==> config.mk <==
export PLATFORM = asap7
export DESIGN_NAME = fifo_flagged_flat
export DESIGN_NICKNAME = d
export VERILOG_FILES = /design/src/rtl/fifo_flagged_if.sv /design/src/rtl/fifo_flagged.sv /design/src/flat_wrapper.sv
export SDC_FILE = /design/constraint.sdc
export NUM_CORES = 1
export LEC_CHECK = 0
export BUFFER_PORTS_ARGS = -buffer_cell BUFx2_ASAP7_75t_R
export CAP_MARGIN = 20
export CORE_ASPECT_RATIO = 0.5
export CORE_MARGIN = 1.5
export CORE_UTILIZATION = 30
export CORNER = WC
export DETAILED_ROUTE_END_ITERATION = 8
export PLACE_DENSITY = 0.46
export RECOVER_POWER = 100
export SLEW_MARGIN = 40
export SYNTH_ARGS = -nofsm -noshare
export SYNTH_HDL_FRONTEND = slang
export SYNTH_SLANG_ARGS = --single-unit
==> constraint.sdc <==
# times in ps, capacitances in fF
create_clock -name clock -period 955 [get_ports clock]
set_input_delay 0 -clock clock [delete_from_list [all_inputs] [get_ports clock]]
set_output_delay 0 -clock clock [all_outputs]
set_load 2 [all_outputs]
==> src/rtl/fifo_flagged_if.sv <==
// Handshake/status bundle between a producer/consumer and fifo_flagged.
// The peak port exists only when FIFO_PEAK_EN is defined.
interface fifo_flagged_if #(
   parameter int DATA_WIDTH = 8,
   parameter int DEPTH      = 16
);
   localparam int CW = $clog2(DEPTH) + 1;

   logic                  flush;
   logic                  write_en;
   logic                  read_en;
   logic                  clear_err;
   logic [DATA_WIDTH-1:0] data_in;
   logic [DATA_WIDTH-1:0] data_out;
   logic                  full;
   logic                  empty;
   logic                  almost_full;
   logic                  almost_empty;
   logic [CW-1:0]         count;
   logic                  overflow;
   logic                  underflow;
`ifdef FIFO_PEAK_EN
   logic [CW-1:0]         peak;

   modport master (
      output flush, write_en, read_en, clear_err, data_in,
      input  data_out, full, empty, almost_full, almost_empty, count,
             overflow, underflow, peak
   );
   modport slave (
      input  flush, write_en, read_en, clear_err, data_in,
      output data_out, full, empty, almost_full, almost_empty, count,
             overflow, underflow, peak
   );
`else
   modport master (
      output flush, write_en, read_en, clear_err, data_in,
      input  data_out, full, empty, almost_full, almost_empty, count,
             overflow, underflow
   );
   modport slave (
      input  flush, write_en, read_en, clear_err, data_in,
      output data_out, full, empty, almost_full, almost_empty, count,
             overflow, underflow
   );
`endif
endinterface

==> src/rtl/fifo_flagged.sv <==
// Synchronous show-ahead FIFO with level/edge strobes, flush, threshold flags and
// sticky error flags. Define FIFO_PEAK_EN to add the count high-water mark output.
module fifo_flagged #(
   parameter int DATA_WIDTH = 8,
   parameter int DEPTH      = 16,
   parameter int AF_LEVEL   = DEPTH - 2,
   parameter int AE_LEVEL   = 2,
   parameter bit EDGE_MODE  = 1'b0
) (
   input  logic           clock,
   input  logic           reset,
   fifo_flagged_if.slave  bus
);
   localparam int AW = $clog2(DEPTH);
   localparam int CW = AW + 1;
   localparam logic [CW-1:0] DEPTH_C = CW'(DEPTH);
   localparam logic [CW-1:0] AF_C    = CW'(AF_LEVEL);
   localparam logic [CW-1:0] AE_C    = CW'(AE_LEVEL);

   logic [DATA_WIDTH-1:0] mem_q [DEPTH];

   logic [AW-1:0] wptr_q, wptr_d;
   logic [AW-1:0] rptr_q, rptr_d;
   logic [CW-1:0] count_q, count_d;
   logic          overflow_q, overflow_d;
   logic          underflow_q, underflow_d;
   logic          wr_hist_q, wr_hist_d;
   logic          rd_hist_q, rd_hist_d;

   logic wr_s, rd_s;
   logic wr_ok, rd_ok;
   logic ovf_set, udf_set;
   logic empty_w, full_w;

   assign empty_w = (count_q == '0);
   assign full_w  = (count_q == DEPTH_C);

   // History resets high so an enable held through reset release is not an edge.
   always_comb begin
      wr_s = bus.write_en;
      rd_s = bus.read_en;
      if (EDGE_MODE) begin
         wr_s = bus.write_en & ~wr_hist_q;
         rd_s = bus.read_en  & ~rd_hist_q;
      end
   end

   always_comb begin
      rd_ok       = rd_s & ~empty_w & ~bus.flush;
      wr_ok       = wr_s & (~full_w | rd_ok) & ~bus.flush;
      ovf_set     = wr_s & ~bus.flush & ~wr_ok;
      udf_set     = rd_s & ~bus.flush & empty_w;

      wptr_d      = wptr_q;
      rptr_d      = rptr_q;
      count_d     = count_q;
      wr_hist_d   = bus.write_en;
      rd_hist_d   = bus.read_en;

      if (bus.flush) begin
         wptr_d  = '0;
         rptr_d  = '0;
         count_d = '0;
      end else begin
         if (wr_ok) wptr_d = wptr_q + AW'(1);
         if (rd_ok) rptr_d = rptr_q + AW'(1);
         case ({wr_ok, rd_ok})
            2'b10:   count_d = count_q + CW'(1);
            2'b01:   count_d = count_q - CW'(1);
            default: count_d = count_q;
         endcase
      end

      // A new error in the same cycle takes priority over clear_err.
      overflow_d  = ovf_set | (overflow_q  & ~bus.clear_err);
      underflow_d = udf_set | (underflow_q & ~bus.clear_err);
   end

   always_ff @(posedge clock or negedge reset) begin
      if (!reset) begin
         wptr_q      <= '0;
         rptr_q      <= '0;
         count_q     <= '0;
         overflow_q  <= 1'b0;
         underflow_q <= 1'b0;
         wr_hist_q   <= 1'b1;
         rd_hist_q   <= 1'b1;
      end else begin
         wptr_q      <= wptr_d;
         rptr_q      <= rptr_d;
         count_q     <= count_d;
         overflow_q  <= overflow_d;
         underflow_q <= underflow_d;
         wr_hist_q   <= wr_hist_d;
         rd_hist_q   <= rd_hist_d;
      end
   end

   always_ff @(posedge clock) begin
      if (wr_ok) mem_q[wptr_q] <= bus.data_in;
   end

   assign bus.data_out     = mem_q[rptr_q];
   assign bus.count        = count_q;
   assign bus.empty        = empty_w;
   assign bus.full         = full_w;
   assign bus.almost_full  = (count_q >= AF_C);
   assign bus.almost_empty = (count_q <= AE_C);
   assign bus.overflow     = overflow_q;
   assign bus.underflow    = underflow_q;

`ifdef FIFO_PEAK_EN
   logic [CW-1:0] peak_q, peak_d;

   always_comb begin
      peak_d = (count_d > peak_q) ? count_d : peak_q;
      if (bus.clear_err) peak_d = '0;
   end

   always_ff @(posedge clock or negedge reset) begin
      if (!reset) peak_q <= '0;
      else        peak_q <= peak_d;
   end

   assign bus.peak = peak_q;
`endif

   // Pointer distance must always equal occupancy (modulo DEPTH).
   a_count_bound: assert property (@(posedge clock) disable iff (!reset)
      count_q <= DEPTH_C);
   a_ptr_count: assert property (@(posedge clock) disable iff (!reset)
      AW'(wptr_q - rptr_q) == count_q[AW-1:0]);

endmodule

==> src/flat_wrapper.sv <==
// flat-port wrapper written by rule: the top's interface ports become plain ports
module fifo_flagged_flat 
#(
   parameter int DATA_WIDTH = 8,
   parameter int DEPTH      = 16,
   parameter int AF_LEVEL   = DEPTH - 2,
   parameter int AE_LEVEL   = 2,
   parameter bit EDGE_MODE  = 1'b0
)
  (clock, reset, bus_flush, bus_write_en, bus_read_en, bus_clear_err, bus_data_in, bus_data_out, bus_full, bus_empty, bus_almost_full, bus_almost_empty, bus_count, bus_overflow, bus_underflow);
  fifo_flagged_if #(.DATA_WIDTH(DATA_WIDTH), .DEPTH(DEPTH)) bus_i ();
  input  logic clock;
  input  logic reset;
  input wire logic [$bits(bus_i.flush)-1:0] bus_flush;
  input wire logic [$bits(bus_i.write_en)-1:0] bus_write_en;
  input wire logic [$bits(bus_i.read_en)-1:0] bus_read_en;
  input wire logic [$bits(bus_i.clear_err)-1:0] bus_clear_err;
  input wire logic [$bits(bus_i.data_in)-1:0] bus_data_in;
  output wire logic [$bits(bus_i.data_out)-1:0] bus_data_out;
  output wire logic [$bits(bus_i.full)-1:0] bus_full;
  output wire logic [$bits(bus_i.empty)-1:0] bus_empty;
  output wire logic [$bits(bus_i.almost_full)-1:0] bus_almost_full;
  output wire logic [$bits(bus_i.almost_empty)-1:0] bus_almost_empty;
  output wire logic [$bits(bus_i.count)-1:0] bus_count;
  output wire logic [$bits(bus_i.overflow)-1:0] bus_overflow;
  output wire logic [$bits(bus_i.underflow)-1:0] bus_underflow;
  assign bus_i.flush = bus_flush;
  assign bus_i.write_en = bus_write_en;
  assign bus_i.read_en = bus_read_en;
  assign bus_i.clear_err = bus_clear_err;
  assign bus_i.data_in = bus_data_in;
  assign bus_data_out = bus_i.data_out;
  assign bus_full = bus_i.full;
  assign bus_empty = bus_i.empty;
  assign bus_almost_full = bus_i.almost_full;
  assign bus_almost_empty = bus_i.almost_empty;
  assign bus_count = bus_i.count;
  assign bus_overflow = bus_i.overflow;
  assign bus_underflow = bus_i.underflow;
  fifo_flagged #(.DATA_WIDTH(DATA_WIDTH), .DEPTH(DEPTH), .AF_LEVEL(AF_LEVEL), .AE_LEVEL(AE_LEVEL), .EDGE_MODE(EDGE_MODE)) u_core (.clock(clock), .reset(reset), .bus(bus_i));
endmodule
# [Word level (Yosys, flattened, before mapping)]
# Memories as Yosys holds them, arrays and structs flattened.
# Index checks and enable logic that the tools add are counted.
[totals] word_cells=45 reg_bits=15 mem_bits_rw=128 n_memories=1 inputBits=14
[mem_list] name="u_core.mem_q" words=16 word_bits=8 rd=1 rd_ports_with_merged_regs=0 write_ports=1 line="fifo_flagged.sv:20" rtl="logic [DATA_WIDTH-1:0] mem_q [DEPTH];"
[classes] magnitude_cmp=2 n_reduce_logical=4 n_eq_ne=3 n_addsub=4 n_bitwise=18 mux=8
[op_table] operator="2-to-1 mux 4 bit" n=4
[op_table] operator="AND 1 bit" n=10
[op_table] operator="case mux 5 bit (2 select lines)" n=1
[op_table] operator="adder 4 x 1 -> 4 bit (second input constant)" n=2
[op_table] operator="adder 5 x 1 -> 5 bit (second input constant)" n=1
[op_table] operator="equality test 5 bit (second input constant)" n=1
[op_table] operator=">= comparator 5 x 4 -> 1 bit (second input constant)" n=1
[op_table] operator="<= comparator 5 x 2 -> 1 bit (second input constant)" n=1
[op_table] operator="logical NOT 5 bit" n=1
[op_table] operator="2-to-1 mux 5 bit" n=1
[op_table] operator="inverter 1 bit" n=5
[op_table] operator="subtractor 5 x 1 -> 5 bit (second input constant)" n=1
[op_table] operator="nonzero test 2 bit" n=2
[op_table] operator="bitwise OR 1 bit" n=3
[op_table] operator="nonzero test 3 bit" n=1
[op_table] operator="equality test 2 x 1 -> 1 bit (second input constant)" n=1
[op_table] operator="equality test 2 bit (second input constant)" n=1
[op_table] operator="2-to-1 mux 1 bit" n=2

# [Logic depth before layout (Yosys ltp)]
# Gate-level depths: netlist of the first run.
[logic_depth] ltp_word=10 mapped_depth=12

# [Worst setup path before layout of the first run]
# OpenSTA, ideal clock, no wires.
[synth_path] kind="reg2reg" start="register u_core.count_q[2], in the netlist u_core.bus.count[2]" end="register u_core.count_q[3], in the netlist u_core.bus.count[3]" path_buffers=0 setup_ps=13.8 path_stages_with_launch=12 slack_ps=339.3 t_arrival_ps=601.9 t_required_ps=941.2 cell_sequence="DFFASRHQNx1 > AND5x2 > NOR3x1 > AND2x2 > INVx1 > FAx1 > INVx1 > FAx1 > INVx1 > OR3x1 > AND4x1 > OR4x1"
[synth_via] elab_chain_cells=10
[synth_lines] item="start, declared" line="fifo_flagged.sv:24" rtl="logic [CW-1:0] count_q, count_d;"
[synth_lines] item="start signal, assigned" line="fifo_flagged.sv:91" rtl="count_q <= count_d;"
[synth_lines] item="logical NOT 5 bit (*)" line="fifo_flagged.sv:35" rtl="assign empty_w = (count_q == '0);"
[synth_lines] item="via bus_empty" line="flat_wrapper.sv:21" rtl="output wire logic [$bits(bus_i.empty)-1:0] bus_empty;"
[synth_lines] item="inverter 1 bit (*)" line="fifo_flagged.sv:49" rtl="rd_ok = rd_s & ~empty_w & ~bus.flush;"
[synth_lines] item="AND 1 bit (*) (2 in a row)" line="fifo_flagged.sv:49"
[synth_lines] item="bitwise OR 1 bit" line="fifo_flagged.sv:50" rtl="wr_ok = wr_s & (~full_w | rd_ok) & ~bus.flush;"
[synth_lines] item="AND 1 bit (2 in a row)" line="fifo_flagged.sv:50"
[synth_lines] item="equality test 2 x 1 -> 1 bit or equality test 2 bit (tied branches)" line="fifo_flagged.sv:67" rtl="case ({wr_ok, rd_ok})"
[synth_lines] item="case mux 5 bit (2 select lines)" line="fifo_flagged.sv:67"
[synth_lines] item="2-to-1 mux 5 bit" line="fifo_flagged.sv:60" rtl="if (bus.flush) begin"
# The timed path passes the listed nets; every way through them passes the cells marked *.
# A chain may end at the register's enable or synchronous reset.

# [Worst setup path after layout of the first run]
[layout_path] start="register u_core.count_q[4], in the netlist u_core.bus.count[4]" end="register u_core.count_q[3], in the netlist u_core.bus.count[3]"
[layout_via] elab_chain_cells=10
[layout_lines] item="logical NOT 5 bit" line="fifo_flagged.sv:35"
[layout_lines] item="inverter 1 bit" line="fifo_flagged.sv:49"
[layout_lines] item="AND 1 bit (2 in a row)" line="fifo_flagged.sv:49"
[layout_lines] item="bitwise OR 1 bit" line="fifo_flagged.sv:50"
[layout_lines] item="AND 1 bit (2 in a row)" line="fifo_flagged.sv:50"
[layout_lines] item="equality test 2 x 1 -> 1 bit or equality test 2 bit (tied branches)" line="fifo_flagged.sv:67"
[layout_lines] item="case mux 5 bit (2 select lines)" line="fifo_flagged.sv:67"
[layout_lines] item="2-to-1 mux 5 bit" line="fifo_flagged.sv:60"
# Parallel ways exist; a longest one is shown, timed or not.

==> summary.txt, run 1 <==
Seq cells post-synth -> 143
Worst-path maximum fanout -> 8
Die Span Y -> 15.89 microns
Die Footprint -> 457.1 sq um
Depth of the CTS H-tree -> 4
Core box area -> 326.9 sq um
Synthesized instance count -> 726
Initial Utilization -> 0.3048
Unrepaired setup endpoints after global routing -> no
Share of the synthesized area in the top cell type -> 0.3747
Psw -> 0.1261 mW
Slowest CP cell -> DFFASRHQNx1
WP data required -> 1034 ps
Initial DRC Count -> 123
Cells along the critical path -> AND5x1 -> NOR3x1 -> AND2x2 -> INVx1 -> FAx1 -> INVx1 -> FAx1 -> INVx1 -> OR3x1 -> AND4x1 -> OR4x1
Root buf cell -> BUFx8
Hpwl dp -> 1.600 mm
M3 routed WL -> 1.158 mm
Main synth FF type -> DFFHQNx1
Power consumption -> 0.4511 mW
Worst EP arrival -> 745 ps
Via count -> 6936
Synth-to-Final Area Change -> 12.89%
Count of input and output buffers -> 32
DRT Pass-1 Iters -> 3
Placer Congestion -> 0.5419
Largest net degree at the start of global routing -> 34
Via/cell ratio -> 7.394
HP Class -> input pin to register
Power Density -> 4011 nW/um^2
Mapped Area -> 99.63 sq um
Outcome -> completed
IO Count -> 33
Tcrit/Tclk final -> 0.6976
DRC -> 0
Resize count post-CTS -> 0
CP Capture Type -> register
Worst-Margin Slew -> 156.2 ps
YS warnings -> 1
Final setup fails -> 0
Fmax -> 1.501 GHz
Clk pwr share -> 0.388
Synth top cells by count -> 128 x DFFHQNx1, 106 x AO21x1, 76 x NOR2x1
M4 Wirelength -> 145 microns
Distinct cells, synth -> 40
Detailed Route WL -> 2.467 mm
Post-route setup TNS -> 0 ps
CP max stage delay -> 132 ps
Worst-Skew Late Latency -> 114 ps
Gr usage total -> 0.06609
Worst vdd ir -> 1.254 mV
Int Power -> 0.3236 mW
Area leader, netlist -> DFFHQNx1
Clock tree buffer depth -> 2
CTS tree -> done
Wire length per cell -> 2.630 microns
Top cell by count, worst path -> INVx1
Num CTS Buffers -> 17
Number of global-route vias before repair -> 6205
Most common cell in the netlist -> DFFHQNx1
Diodes inserted -> 0
Share of post-route cells with drive strength above 1 -> 0.3573
Crit path kind -> register to register
Fin crit period -> 666.2 ps
Max-Cap Viols -> 0
CP Launch Type -> register
Nets -> 825
CTS Sinks -> 143
Final hold vios -> 0
Register area share after synthesis -> 0.4317
Synth async-reset ratio -> 0.1049
Slew Viols, Final -> 0
Slew margin rel. -> 0.5120
Net Sw Frac -> 0.2795
Syn avg cell area -> 0.1372 sq um
Fillers -> 1550
Lkg Pwr -> 1447 nW
FP Rows -> 47
Dominant cells by area after synthesis -> DFFHQNx1 37%, AO21x1 9.3%, NOR2x1 6.7%
First-pass GRT wire length -> 3.627 mm
Sequential Power Share -> 0.372
Gate power share -> 0.240
Setup bufs post-CTS -> 0
Clock transition at the registers of the reported paths -> 18 ps
Wl on M2 -> 1.123 mm
Grt total ovfl -> 0
Die width -> 28.77 microns
Final ANT Viol Nets -> 0
Setup Skew -> 9.243 ps
==> critical path, delay by kind of cell, from the launching register on <==
kind,cells,cell delay [ps]
adders and majority gates,2,78
buffers and inverters,3,105
and+or+nand+nor,6,314
DFF,1,132
==> placed cells by master, fill, tap and decap left out, types with 6 or more instances in the layout <==
cell	instances
AND2x2	47
AND3x1	13
AND4x1	11
AO21x1	106
AO221x1	30
AOI21x1	10
BUFx16f	16
BUFx2	112
DFFASRHQNx1	15
DFFHQNx1	128
INVx1	23
NAND2x1	65
NOR2x1	76
OA211x2	21
OA21x2	51
OA22x2	8
OAI21x1	9
OR2x2	14
OR4x1	6
TIEHIx1	15
==> through the flow <==
stage               area, sq um  instances  worst slack [ps]    util  hold slack (ps)
floorplan                 100.2        740             339.3       -           -28.25
global placement          100.4        835             316.0  0.3071            22.84
detailed placement        103.4        867             309.7  0.3163            22.70
CTS                       113.2        938             307.0  0.3464            1.848
global route              112.5        938             255.9  0.3441            4.437
finish                    112.5        938             288.8  0.3441            3.440
==> state kept, by name (all words and copies together), names as in the netlist <==
name                  cells
u_core.wptr_q             4
u_core.bus.underflow      1
u_core.bus.overflow       1
u_core.rptr_q             4
u_core.bus.count          5
u_core.mem_q            128
==> logic make-up after synthesis <==
| logic type | count (synthesis) | share of synthesized area |
|---|---|---|
| other | 1 | 0.0004390 |
| xor gates and xnor gates | 2 | 0.003220 |
| DFF | 143 | 0.4317 |
| AOI/OAI and AO/OA | 246 | 0.2655 |
| adders and majority gates | 2 | 0.004098 |
| and+or+nand+nor | 243 | 0.2211 |
| buffers and inverters | 89 | 0.07391 |
==> final timing paths <==
check / slack [ps] / cells after the start / from / endpoint
max: 289 / 11 / u_core.bus.count[4] / u_core.bus.count[3]
min reg2reg: 75 / 1 / u_core.mem_q[10][2] / u_core.mem_q[10][2]
max in group asynchronous: 901 / 6 / reset / u_core.wptr_q[3]
max reg2reg: 289 / 11 / u_core.bus.count[4] / u_core.bus.count[3]
min: 3 / 4 / bus_write_en / u_core.bus.overflow
min in group asynchronous: 10 / 6 / reset / u_core.bus.count[0]
==> power by group through the flow <==
stage               combinational [mW]  clock [mW]  sequential [mW]
finish                           0.108       0.175            0.168
global route                     0.115       0.182            0.169
CTS                              0.111       0.177            0.168
detailed placement               0.108           0            0.172
global placement                 0.105           0            0.173
floorplan                       0.0889           0            0.169
==> per-layer routing <==
metal	vias to the layer above	global-route usage	part of all wire
M4	41	0.02235	0.059
M6	0	0	0
M2	3968	0.1587	0.46
M5	0	0.01010	0.016
M1	2659	-	-
M3	268	0.1288	0.47
M7	-	0	0
==> area by class of cell <==
cell class,instances,area (sq um),area share
multi-input cells,493,48.97,0.4354
repair buffers,113,8.311,0.07389
inverters,26,1.196,0.01063
tie cells,15,0.6561,0.005834
clock inverters,4,0.2916,0.002593
flip-flops and latches,143,43.01,0.3824
clock buffers,26,6.590,0.05859
well taps,118,3.441,0.03059
==> what timing repair did <==
action,in CTS,in global routing
hold endpoints to repair,155,0
endpoints found under the setup margin,0,0
hold buffers,41,0
Power figures use the tool's default switching activity.
==> run 2: changes to the inputs <==
--- a/config.mk
+++ b/config.mk
@@ -12,7 +12,7 @@
 export CORE_UTILIZATION = 30
 export CORNER = WC
 export DETAILED_ROUTE_END_ITERATION = 8
-export PLACE_DENSITY = 0.46
+export PLACE_DENSITY = 0.48
 export RECOVER_POWER = 100
 export SLEW_MARGIN = 40
 export SYNTH_ARGS = -nofsm -noshare
==> constraint.sdc (replaced) <==
# times in ps, capacitances in fF
create_clock -name clock -period 540 [get_ports clock]
set_input_delay 0 -clock clock [delete_from_list [all_inputs] [get_ports clock]]
set_output_delay 0 -clock clock [all_outputs]
set_load 2 [all_outputs]
==> summary.txt, run 2 (same netlist as run 1, synthesis figures left out) <==
Outcome -> completed (unchanged)
Detailed Route WL -> 2.395 mm (was 2.467 mm)
Most common cell after layout, fill and taps aside -> DFFHQNx1 (unchanged)
Number of global-route vias before repair -> 6112 (was 6205)
IO Count -> 33 (unchanged)
Core box area -> 326.9 sq um (unchanged)
Gr usage total -> 0.06448 (was 0.06609)
Clock transition at the registers of the reported paths -> 18 ps (about the same)
Largest net degree at the start of global routing -> 25 (was 34)
Die width -> 28.77 microns (unchanged)
FP Rows -> 47 (unchanged)
CTS Sinks -> 143 (unchanged)
Psw -> 0.2332 mW (was 0.1261 mW)
Final worst slack -> 11.94 ps (was 288.8 ps)
Max-Cap Viols -> 0 (unchanged)
Grt total ovfl -> 0 (unchanged)
Final setup fails -> 0 (unchanged)
DRT Pass-1 Iters -> 4 (was 3)
Wire length per cell -> 2.556 microns (was 2.630 microns)
WP data required -> 638 ps (was 1034 ps)
Depth of the CTS H-tree -> 4 (unchanged)
Tcrit/Tclk final -> 0.9779 (was 0.6976)
Unrepaired setup endpoints after global routing -> yes (was no)
Placement Setup Slack -> 15.68 ps (was 309.7 ps)
Net Sw Frac -> 0.2797 (was 0.2795)
Num CTS Buffers -> 17 (unchanged)
Slew Viols, Final -> 0 (unchanged)
Clk pwr share -> 0.394 (was 0.388)
Final ANT Viol Nets -> 0 (unchanged)
CP Launch Type -> register (unchanged)
Final hold vios -> 0 (unchanged)
CP Capture Type -> register (unchanged)
Share of post-route cells with drive strength above 1 -> 0.3590 (was 0.3573)
Post-Route Utilization -> 0.3480 (was 0.3441)
Via count -> 6881 (was 6936)
Most frequent cells in the layout -> 128 x DFFHQNx1, 106 x AO21x1, 103 x BUFx2, 75 x NOR2x1, 65 x NAND2x1 (was 128 x DFFHQNx1, 112 x BUFx2, 106 x AO21x1, 76 x NOR2x1, 65 x NAND2x1)
Nets -> 822 (was 825)
Int Power -> 0.5992 mW (was 0.3236 mW)
Fin crit period -> 528.1 ps (was 666.2 ps)
Count of input and output buffers -> 32 (unchanged)
Fmax -> 1.894 GHz (was 1.501 GHz)
Root buf cell -> BUFx8 (unchanged)
Worst EP arrival -> 627 ps (was 745 ps)
Max reg flops -> 128 (unchanged)
Via/cell ratio -> 7.344 (was 7.394)
Setup Skew -> 9.009 ps (was 9.243 ps)
Initial DRC Count -> 152 (was 123)
DRC -> 0 (unchanged)
Sequential Power Share -> 0.349 (was 0.372)
Worst-Margin Slew -> 146.6 ps (was 156.2 ps)
Diodes inserted -> 0 (unchanged)
First-pass GRT wire length -> 3.580 mm (was 3.627 mm)
Initial Utilization -> 0.3048 (unchanged)
Placer Congestion -> 0.5426 (was 0.5419)
CTS tree -> done (unchanged)
Post-route setup TNS -> 0 ps (unchanged)
Slew margin rel. -> 0.5418 (was 0.5120)
Hpwl dp -> 1.573 mm (was 1.600 mm)
Gate power share -> 0.258 (was 0.240)
Power Density -> 7332 nW/um^2 (was 4011 nW/um^2)
Worst-Skew Late Latency -> 114 ps (about the same)
Most flops, register -> u_core.mem_q (unchanged)
Die Footprint -> 457.1 sq um (unchanged)
Lkg Pwr -> 1474 nW (was 1447 nW)
Worst-path maximum fanout -> 3 (was 8)
Clock tree buffer depth -> 2 (unchanged)
Synth-to-Final Area Change -> 14.17% (was 12.89%)
Die Span Y -> 15.89 microns (unchanged)
Crit path kind -> register to register (unchanged)
HP Class -> input pin to register (unchanged)
Worst vdd ir -> 2.351 mV (was 1.254 mV)
[run 2: worst max-delay path: stages, from the launching register on]
cell and delay (ps):
DFFASRHQNx1 94, AND5x2 61, NOR3x2 20, AND2x4 37, INVx4 14, FAx1 36
INVx1 33, FAx1 45, INVx1 37, OR3x1 51, AND4x1 29, OR4x1 54
[run 2: layer usage]
| metal | part of all wire | vias to the layer above | track usage | wire length [microns] |
|---|---|---|---|---|
| M5 | 0.020 | 0 | 0.01362 | 48 |
| M1 | - | 2654 | - | - |
| M7 | 0 | - | 0 | 0 |
| M2 | 0.47 | 3923 | 0.1608 | 1115 |
| M4 | 0.065 | 39 | 0.02018 | 156 |
| M6 | 0 | 0 | 0 | 0 |
| M3 | 0.45 | 265 | 0.1191 | 1075 |
[run 2: worst paths after layout]
path | start | end | slack (ps) | cells after the start
max in group asynchronous | reset | u_core.rptr_q[2] | 481 | 6
worst min-delay path | bus_flush | u_core.bus.count[4] | 7 | 5
worst min register to register | u_core.mem_q[10][0] | u_core.mem_q[10][0] | 75 | 1
worst max register to register | u_core.bus.count[4] | u_core.bus.count[3] | 12 | 11
min in group asynchronous | reset | u_core.bus.overflow | 13 | 6
worst max-delay path | u_core.bus.count[4] | u_core.bus.count[3] | 12 | 11
[run 2: area by class of cell]
type	count	area [sq um]
repair buffers	110	8.471
clock inverters	5	0.4374
multi-input cells	493	49.51
flip-flops and latches	143	43.01
fillers	1550	213.1
well taps	118	3.441
clock buffers	27	7.013
inverters	26	1.196
tie cells	15	0.6561
[run 2: power by group through the flow]
stage	Sequential [mW]	Combinational, mW	Clock, mW
after floorplan	0.298	0.158	0
after global placement	0.298	0.203	0
after detailed placement	0.297	0.203	0
after CTS	0.291	0.216	0.332
after global routing	0.292	0.227	0.341
final	0.291	0.215	0.328
[run 2: timing repair]
item / in CTS / in global routing
endpoints found under the hold margin: 153 / 0
endpoints found under the setup margin: 8 / 7
hold buffers: 38 / 0
gates resized for setup: 14 / 3
pin swaps: 0 / 2
setup buffers: 2 / 4
gates cloned: 1 / 0
[run 2: through the flow]
| stage | hold WS (ps) | instance area, sq um | power (mW) | std cells |
|---|---|---|---|---|
| CTS | 2.420 | 113.6 | 0.8380 | 933 |
| finish | 7.016 | 113.7 | 0.8339 | 937 |
| global route | 5.343 | 113.7 | 0.8596 | 937 |
| global placement | 22.77 | 102.5 | 0.5002 | 858 |
| floorplan | -28.25 | 100.5 | 0.4561 | 740 |
| detailed placement | 24.53 | 102.7 | 0.5005 | 860 |
==> run 3: changes to the inputs <==
--- a/config.mk
+++ b/config.mk
@@ -7,12 +7,14 @@
 export LEC_CHECK = 0
 export BUFFER_PORTS_ARGS = -buffer_cell BUFx2_ASAP7_75t_R
 export CAP_MARGIN = 20
+export CELL_PAD_IN_SITES_DETAIL_PLACEMENT = 1
+export CELL_PAD_IN_SITES_GLOBAL_PLACEMENT = 2
 export CORE_ASPECT_RATIO = 0.5
 export CORE_MARGIN = 1.5
 export CORE_UTILIZATION = 30
 export CORNER = WC
 export DETAILED_ROUTE_END_ITERATION = 8
-export PLACE_DENSITY = 0.48
+export PLACE_DENSITY = 0.63
 export RECOVER_POWER = 100
 export SLEW_MARGIN = 40
 export SYNTH_ARGS = -nofsm -noshare
==> summary.txt, run 3 (same netlist as run 1, synthesis figures left out) <==
Share of post-route cells with drive strength above 1 -> 0.3590 (unchanged)
Nets -> 823 (was 822)
Worst-Skew Late Latency -> 114 ps (about the same)
Depth of the worst register-to-register path -> 11 (unchanged)
Unrepaired setup endpoints after global routing -> yes (unchanged)
Grt total ovfl -> 0 (unchanged)
Slew Viols, Final -> 0 (unchanged)
Post-route cell area -> 113.9 sq um (was 113.7 sq um)
CP Launch Type -> register (unchanged)
Root buf cell -> BUFx8 (unchanged)
Worst-path maximum fanout -> 12 (was 3)
M4 usage -> 0.02093 (was 0.02018)
M3 usage -> 0.1359 (was 0.1191)
Via/cell ratio -> 7.393 (was 7.344)
Hpwl dp -> 1.647 mm (was 1.573 mm)
Outcome -> completed (unchanged)
Area of the multi-input gates -> 49.63 sq um (was 49.51 sq um)
Power Density -> 7327 nW/um^2 (was 7332 nW/um^2)
Via count -> 6927 (was 6881)
CP Capture Type -> output port (was register)
Most flops, register -> u_core.mem_q (unchanged)
Most common cell after layout, fill and taps aside -> DFFHQNx1 (unchanged)
Slew margin rel. -> 0.5385 (was 0.5418)
Hold path depth -> 4 (was 5)
Initial Utilization -> 0.3048 (unchanged)
Die Span Y -> 15.89 microns (unchanged)
Detailed Route WL -> 2.582 mm (was 2.395 mm)
Core box area -> 326.9 sq um (unchanged)
Hold path startpoint -> bus_data_in[5] (was bus_flush)
Reg2reg start -> u_core.bus.count[2] (was u_core.bus.count[4])
Placed instance area -> 102.6 sq um (was 102.7 sq um)
First-pass GRT wire length -> 3.830 mm (was 3.580 mm)
CTS Sinks -> 143 (unchanged)
Final setup fails -> 0 (unchanged)
Gr usage total -> 0.06972 (was 0.06448)
Fin crit period -> 526.0 ps (was 528.1 ps)
Largest net degree at the start of global routing -> 28 (was 25)
Fillers -> 1815 (was 1550)
Depth of the CTS H-tree -> 4 (unchanged)
Count of input and output buffers -> 32 (unchanged)
Sequential Area -> 43.01 sq um (unchanged)
Flop-to-flop setup slack -> 16 ps (was 12 ps)
Post-route setup TNS -> 0 ps (unchanged)
CTS tree -> done (unchanged)
Synth-to-Final Area Change -> 14.36% (was 14.17%)
Die width -> 28.77 microns (unchanged)
Final hold vios -> 0 (unchanged)
Worst R2R End -> u_core.bus.count[3] (unchanged)
Diodes inserted -> 0 (unchanged)
Number of global-route vias before repair -> 6488 (was 6112)
Lkg Pwr -> 1484 nW (was 1474 nW)
Wire length per cell -> 2.756 microns (was 2.556 microns)
GRT busiest layer -> M2 (unchanged)
Placer Congestion -> 0.5427 (was 0.5426)
Crit path kind -> register to output port (was register to register)
Hold Path End -> u_core.mem_q[12][5] (was u_core.bus.count[4])
FP Rows -> 47 (unchanged)
Worst EP arrival -> 526 ps (was 627 ps)
M2 Resource Use GR -> 0.1674 (was 0.1608)
Post-Route Utilization -> 0.3485 (was 0.3480)
IO Count -> 33 (unchanged)
Clock transition at the registers of the reported paths -> 19 ps (was 18 ps)
Fmax -> 1.901 GHz (was 1.894 GHz)
Worst-Margin Slew -> 147.7 ps (was 146.6 ps)
WP data required -> 540 ps (was 638 ps)
Max reg flops -> 128 (unchanged)
DRC -> 0 (unchanged)
Num CTS Buffers -> 17 (unchanged)
Worst vdd ir -> 2.769 mV (was 2.351 mV)
Max-Cap Viols -> 0 (unchanged)
HP Class -> input pin to register (unchanged)
Final ANT Viol Nets -> 0 (unchanged)
DRT Pass-1 Iters -> 3 (was 4)
Clock tree buffer depth -> 2 (unchanged)
Initial DRC Count -> 106 (was 152)
Tcrit/Tclk final -> 0.9742 (was 0.9779)
Most frequent cells in the layout -> 128 x DFFHQNx1, 106 x AO21x1, 92 x BUFx2, 76 x NOR2x1, 65 x NAND2x1 (was 128 x DFFHQNx1, 106 x AO21x1, 103 x BUFx2, 75 x NOR2x1, 65 x NAND2x1)
Setup Skew -> 9.569 ps (was 9.009 ps)
Die Footprint -> 457.1 sq um (unchanged)
## run 3: cell type report
type | instances | share of cell area
clock buffer | 26 | 0.06015
multi-input combinational | 494 | 0.4356
tap | 118 | 0.03020
sequential | 143 | 0.3775
clock inverter | 5 | 0.004095
inverter | 26 | 0.01088
timing repair buffer | 110 | 0.07576
tie | 15 | 0.005759
## run 3: power breakdown
| group | total, mW | leakage, nW | internal, mW | switching [mW] |
|---|---|---|---|---|
| registers | 0.291 | 452 | 0.276 | 0.0146 |
| clock network | 0.326 | 154 | 0.213 | 0.113 |
| logic | 0.218 | 878 | 0.108 | 0.109 |
| total | 0.835 | 1480 | 0.597 | 0.236 |
## run 3: routing by layer
layer / routed length (microns) / part of all wire
M4: 142 / 0.055
M3: 1209 / 0.47
M2: 1180 / 0.46
M6: 0 / 0
M5: 49 / 0.019
M7: 0 / 0
## run 3: worst max-delay path by stage
stage,from,endpoint,slack (ps),cells past startpoint
3_5_place_dp,u_core.bus.count[4],u_core.bus.count[3],7,11
4_1_cts,u_core.rptr_q[0],bus_data_out[3],0.1,8
6_report,u_core.rptr_q[0],bus_data_out[7],14,7
2_1_floorplan,u_core.bus.count[1],u_core.bus.count[3],-42,11
3_3_place_gp,u_core.bus.count[4],u_core.bus.count[3],25,11
5_1_grt,u_core.bus.count[1],u_core.bus.count[3],-3,11
## run 3: repair_timing
item / 4_1_cts / 5_1_grt
pin swaps: 1 / 2
hold buffers: 43 / 0
setup buffers: 1 / 2
cloned: 1 / 0
resized for setup: 13 / 7
endpoints found under the hold margin: 155 / 0
endpoints found under the setup margin: 8 / 9
## run 3: stage by stage
step,total power [mW],cells,hold WS (ps),setup WS (ps)
2_1_floorplan,0.4561,740,-28.25,-42.30
3_3_place_gp,0.4997,859,22.59,25.47
3_5_place_dp,0.5008,859,23.05,7.424
4_1_cts,0.8380,935,1.247,0.1077
5_1_grt,0.8610,937,5.649,-3.039
6_report,0.8347,937,6.290,13.96
## run 3: critical path, stage by stage (launching register included)
cell	delay [ps]
DFFASRHQNx1	91
BUFx6f	40
BUFx4f	44
AND2x6	54
AO221x1	57
OA221x2	60
AOI21x1	24
BUFx2	40
